File: config.mk
export PLATFORM = ihp-sg13g2
export DESIGN_NAME = squeeze_output_stage
export DESIGN_NICKNAME = d
export VERILOG_FILES = /design/src/rtl/keccak_pkg.sv /design/src/rtl/squeeze_output_tail_mask.sv /design/src/rtl/squeeze_output_stage.sv
export SDC_FILE = /design/constraint.sdc
export NUM_CORES = 2
export LEC_CHECK = 0
export BUFFER_PORTS_ARGS = -buffer_cell sg13g2_buf_1
export CORE_ASPECT_RATIO = 1.25
export CORE_MARGIN = 22
export CORE_UTILIZATION = 62
export CTS_BUF_LIST = sg13g2_buf_8
export DETAILED_ROUTE_END_ITERATION = 8
export PLACE_DENSITY = 0.89
export SLEW_MARGIN = 30
export SYNTH_ARGS = -nofsm -noshare
export SYNTH_HDL_FRONTEND = slang
export SYNTH_SLANG_ARGS = --single-unit
File: constraint.sdc
create_clock -name clk -period 83.6 [get_ports clk]
set_input_delay 12.54 -clock clk [delete_from_list [all_inputs] [get_ports clk]]
set_output_delay 12.54 -clock clk [all_outputs]
set_load 0.02 [all_outputs]
File: src/rtl/keccak_pkg.sv
// Shared Keccak/SHAKE constants used by the sponge pipeline stages.
package keccak_pkg;

    // Rate of each SHAKE variant, in bits.
    localparam int RATE_SHAKE128 = 1344;
    localparam int RATE_SHAKE256 = 1088;

    // Operation mode encodings carried alongside each squeezed block.
    localparam logic [1:0] SHAKE128_MODE_VEC = 2'b00;
    localparam logic [1:0] SHAKE256_MODE_VEC = 2'b01;

    // Words per squeezed block when the output stream is 64 bits wide.
    localparam int SQZ_WORDS_128 = RATE_SHAKE128 / 64;
    localparam int SQZ_WORDS_256 = RATE_SHAKE256 / 64;

    // Rate in bits for a mode vector; zero flags an unsupported mode.
    function automatic logic [31:0] mode_rate_bits(input logic [1:0] mode);
        logic [31:0] rate;
        rate = '0;
        if (mode == SHAKE128_MODE_VEC) begin
            rate = 32'(RATE_SHAKE128);
        end else if (mode == SHAKE256_MODE_VEC) begin
            rate = 32'(RATE_SHAKE256);
        end
        return rate;
    endfunction

endpackage

File: src/rtl/squeeze_output_tail_mask.sv
// Tail mask for truncating stages: turns the number of output bits still owed
// into a keep-mask over the MSB-first word plus a count of meaningful bits.
module tail_mask #(
    parameter int OUT_WIDTH = 64
) (
    input  logic [31:0]                  i_rem_bits,
    output logic [OUT_WIDTH-1:0]         o_mask,
    output logic [$clog2(OUT_WIDTH):0]   o_valid_bits
);

    localparam int VB_W = $clog2(OUT_WIDTH) + 1;

    // Full word unless fewer than OUT_WIDTH bits remain; then keep only the top rem bits.
    always_comb begin
        // NOTE: every output gets a default first so no path leaves it unassigned (no latch).
        o_mask       = '1;
        o_valid_bits = VB_W'(OUT_WIDTH);
        if (i_rem_bits < 32'(OUT_WIDTH)) begin
            o_valid_bits = i_rem_bits[VB_W-1:0];
            o_mask       = ~({OUT_WIDTH{1'b1}} >> i_rem_bits[VB_W-1:0]);
        end
    end

endmodule

File: src/rtl/squeeze_output_stage.sv
// Final SHAKE stage: serialises each squeezed rate block into OUT_WIDTH-bit
// words on a valid/ready stream and truncates to the requested output length.
module squeeze_output_stage
    import keccak_pkg::*;
#(
    parameter int OUT_WIDTH = 64
) (
    input  logic                        clk,
    input  logic                        rst,
    input  logic                        block_valid,
    output logic                        block_ready,
    input  logic [RATE_SHAKE128-1:0]    rate_block,
    input  logic [1:0]                  operation_mode,
    input  logic [31:0]                 output_size,
    output logic [OUT_WIDTH-1:0]        dout,
    output logic                        dout_valid,
    input  logic                        dout_ready,
    output logic                        dout_last,
    output logic [$clog2(OUT_WIDTH):0]  dout_valid_bits,
    output logic                        mode_error
);

    localparam int LOG_W = $clog2(OUT_WIDTH);
    localparam int VB_W  = LOG_W + 1;

    localparam logic [5:0] WORDS_128 = 6'(RATE_SHAKE128 / OUT_WIDTH);
    localparam logic [5:0] WORDS_256 = 6'(RATE_SHAKE256 / OUT_WIDTH);

    localparam logic [0:0] ST_IDLE = 1'b0;
    localparam logic [0:0] ST_SEND = 1'b1;

    logic [0:0]               r_state;
    logic [RATE_SHAKE128-1:0] r_buf;
    logic [5:0]               r_words;
    logic [5:0]               r_cnt;
    logic [31:0]              r_rem;
    logic                     r_final;
    logic                     r_mode_error;

    logic                     w_send;
    logic                     w_last_word;
    logic                     w_accept;
    logic                     w_word_hs;
    logic                     w_mode_ok;
    logic [5:0]               w_rate_words;
    logic [5:0]               w_words;
    logic [31:0]              w_rate_bits;
    logic [32:0]              w_ceil;
    logic                     w_final;
    logic [OUT_WIDTH-1:0]     w_mask;
    logic [VB_W-1:0]          w_vbits;

    // Decode the incoming mode into words per block and rate in bits.
    always_comb begin
        w_mode_ok    = 1'b0;
        w_rate_words = '0;
        case (operation_mode)
            SHAKE128_MODE_VEC: begin
                w_mode_ok    = 1'b1;
                w_rate_words = WORDS_128;
            end
            SHAKE256_MODE_VEC: begin
                w_mode_ok    = 1'b1;
                w_rate_words = WORDS_256;
            end
            default: begin
                w_mode_ok    = 1'b0;
                w_rate_words = '0;
            end
        endcase
    end

    assign w_rate_bits = mode_rate_bits(operation_mode);

    // 33-bit intermediate so sizes near 2^32 do not wrap when rounding up.
    assign w_ceil  = ({1'b0, output_size} + 33'(OUT_WIDTH - 1)) >> LOG_W;
    assign w_words = (w_ceil < {27'd0, w_rate_words}) ? w_ceil[5:0] : w_rate_words;
    assign w_final = (output_size <= w_rate_bits);

    assign w_send      = (r_state == ST_SEND);
    assign w_last_word = (r_cnt == (r_words - 6'd1));
    assign w_word_hs   = w_send && dout_ready;
    assign block_ready = !w_send || (w_last_word && dout_ready);
    assign w_accept    = block_valid && block_ready;

    tail_mask #(
        .OUT_WIDTH    (OUT_WIDTH)
    ) u_tail_mask (
        .i_rem_bits   (r_rem),
        .o_mask       (w_mask),
        .o_valid_bits (w_vbits)
    );

    assign dout_valid      = w_send;
    assign dout            = w_send ? (r_buf[RATE_SHAKE128-1 -: OUT_WIDTH] & w_mask) : '0;
    assign dout_valid_bits = w_send ? w_vbits : '0;
    assign dout_last       = w_send && r_final && w_last_word;
    assign mode_error      = r_mode_error;

    // Block control: latch a new block on acceptance, advance one word per handshake.
    always_ff @(posedge clk or posedge rst) begin
        if (rst) begin
            r_state <= ST_IDLE;
            r_words <= '0;
            r_cnt   <= '0;
            r_rem   <= '0;
            r_final <= 1'b0;
        end else if (w_accept) begin
            // NOTE: non-blocking assignments so every register samples pre-edge values.
            r_state <= (w_words != 6'd0) ? ST_SEND : ST_IDLE;
            r_words <= w_words;
            r_cnt   <= '0;
            r_rem   <= output_size;
            r_final <= w_final;
        end else if (w_word_hs) begin
            r_cnt <= r_cnt + 6'd1;
            r_rem <= (r_rem > 32'(OUT_WIDTH)) ? (r_rem - 32'(OUT_WIDTH)) : '0;
            if (w_last_word) begin
                r_state <= ST_IDLE;
            end
        end
    end

    // Block buffer: load on acceptance, shift the sent word out of the top on handshake.
    always_ff @(posedge clk or posedge rst) begin
        if (rst) begin
            // NOTE: the wide buffer is cleared on reset so no stale block data survives it.
            r_buf <= '0;
        end else if (w_accept) begin
            r_buf <= rate_block;
        end else if (w_word_hs) begin
            r_buf <= r_buf << OUT_WIDTH;
        end
    end

    // Sticky flag raised when a block with an unsupported mode is accepted.
    always_ff @(posedge clk or posedge rst) begin
        if (rst) begin
            r_mode_error <= 1'b0;
        end else if (w_accept && !w_mode_ok) begin
            r_mode_error <= 1'b1;
        end
    end

endmodule

==> impl_metrics.toml <==
[cells_and_area]
fillers = 9433
area_growth_pct = 10.8
drive_above_1_share = 0.0248
final_core_util = 0.690
nNetsFinal = 11800
regArea_um2 = 68100
multi_input_area_um2 = 52800
final_cell_mix = "buf_1 (3,039), dfrbpq_1 (1,390), nand2_1 (1,373)"
design_area_um2 = 149000
layout_commonest_cell = "buf_1"

[detailed_routing]
drc_errors = 0
drt_iter0_markers = 8772
vias = 78800
wl_per_cell_um = 40.3
viasPerCell = 7.54
routed_wl_mm = 421
drtAntennaViolNets = 0
drtPass1Iterations = 5

[die]
dieArea_um2 = 260000
die_h_um = 564
start_util = 0.623
die_x_um = 460
num_rows = 137
coreArea_um2 = 216000
num_tap_cells = 0
ios = 1457

[place]
place_area_um2 = 143000
numPortBuffers = 1456
dpl.hpwl_mm = 352
gp_congestion = 0.684

[global_routing]
grt_max_degree = 17
overflow = 0
antenna_found_initial = 10
grt_pass1_vias = 72800
grt_first_pass_wirelength_mm = 590
grtUsageTotal = 0.200

[timing]
whs_ns = 0.301
fmax_mhz = 38.6
slew_headroom = 0.737
hold_viol_final = 0
finalCritPeriodShare = 0.310
drv_fanout = 1
layout_min_cycle_time_ns = 25.91
tightest_slew_ns = 0.659
fin_worst_skew_ns = 0.0247
drv_slew = 0
rsz0062_at_grt = "false"
setup_tns_ns = 0
setup_viol = 0

[worst_hold_path]
hp-class = "reg -> reg"

[logic_synthesis]
syn_inst = 8178
syn_area_um2 = 134000
syn-num-nets = 9560
synth_warnings = 1
synth_cell_types = 35
ys_ff_latch = 1390
avgSynthCellArea_um2 = 16.4
ys_seq_area_frac = 0.507

[power_and_ir_drop]
powerDensity_nw_per_um2 = 16.0
p_leak_nw = 5190
power_frac_comb = 0.223
clkPwrFrac = 0.163
finalPower_mw = 2.38
pwr-share-seq = 0.614
switchingPower_uw = 657
p_sw_frac = 0.276
irDropWorstVdd_uv = 495
power.internal_mw = 1.72

[clock_tree]
cts_tree = "built"
clkLatencyLatePin_ns = 0.50
clock_sinks = 1390
clkSlewWorstSetupHoldPaths_ns = 0.03
cts_buffer_depth = 4
htreeDepth = 5
cts_buffers = 224
hold_buffers = 0
postCtsSetupBuffers = 0
cts_resized = 0
root_buffer = "buf_8"

[run]
cap_violations = 0

[worst_setup_path]
crit_path_end_kind = "primary output"
crit_arrival_ns = 13.37
cp.required_ns = 71.06
critPathKind = "in -> out"
start_kind = "input pin"
crit_fanout = 8

[status]
violations = "max-fanout violations"
outcome = "finished with violations"
[synthesized netlist by cell type, drive strengths merged]
master,count,area [µm²]
buf,1010,13300
nor3,25,234
xnor2,8,116
mux2,9,163
or4,6,87.1
a221oi,7,102
nand2b,19,172
or3,3,38.1
and2,80,726
inv,27,147
nor2b,8,72.6
nor2,36,272
o21ai,1345,12200
and4,2,29.0
nand3b,6,76.2
dfrbpq,1390,68100
a22oi,5,54.2
xor2,3,43.5
nand4,1319,14400
a21oi,68,628
nand2,1375,9990
a21o,72,914
nor4,17,283
or2,4,36.3
nand3,1315,11900
and3,19,241
[kinds of logic (layout without fill, tap and decap cells)]
group / after synthesis / after routing / synth area share
simple gates: 4234 / 4234 / 0.287
compound gates: 1497 / 1497 / 0.104
flops: 1390 / 1390 / 0.507
buf+inv: 1037 / 3308 / 0.100
xor+xnor: 11 / 11 / 0.00119
mux: 9 / 9 / 0.00122
other cells: 0 / 4 / 0
[worst max-delay path, cell delays in order]
cell and delay [ns]:
buf_1 0.23, nand4_1 0.21, nand2_1 0.20, buf_1 0.18
[worst paths after layout]
check	startpoint	end	slack (ns)	cells past startpoint
setup reg to reg	r_words[3]	r_buf[801]	79.87	17
hold reg to reg	r_buf[122]	r_buf[122]	0.30	2
setup / recovery	dout_ready	block_ready	57.69	4
min in group asynchronous	rst	r_buf[1]	12.59	2
hold / removal	r_buf[122]	r_buf[122]	0.30	2
max in group asynchronous	rst	r_buf[785]	68.27	14
[cell type report]
type                    count  share of cell area
diodes                      4            0.000146
clock buffers             240              0.0381
clock inverters             2            0.000122
inverters                  27            0.000988
multi-input cells        5751               0.355
flip-flops and latches   1390               0.458
repair buffers           3039               0.148
[power groups by stage]
stage | Clock, mW | Combinational (mW) | Sequential (mW)
2_1_floorplan | 0 | 0.357 | 1.48
3_3_place_gp | 0 | 0.477 | 1.45
3_5_place_dp | 0 | 0.502 | 1.46
4_1_cts | 0.377 | 0.512 | 1.46
5_1_grt | 0.400 | 0.573 | 1.48
6_report | 0.388 | 0.531 | 1.46
[sequential cells by signal, indices dropped and copies added, names as in the netlist]
signal / cells
r_buf: 1344
r_rem: 32
r_cnt: 6
r_words: 5
dout_valid: 1
mode_error: 1
r_final: 1
[per-layer routing]
layer | share of wire | wire, µm | track usage
Metal4 | 0.12 | 51200 | 0.0366
Metal5 | 0.013 | 5610 | 0.00615
Metal3 | 0.46 | 192000 | 0.324
Metal2 | 0.41 | 172000 | 0.446
[metrics by stage]
| step | cells | worst slack (ns) |
|---|---|---|
| CTS | 10400 | 57.76 |
| floorplan | 8178 | 47.60 |
| detailed placement | 10200 | 57.77 |
| global route | 10500 | 57.69 |
| global placement | 10200 | 57.73 |
| finish | 10500 | 57.69 |
Power figures use the tool's default switching activity.
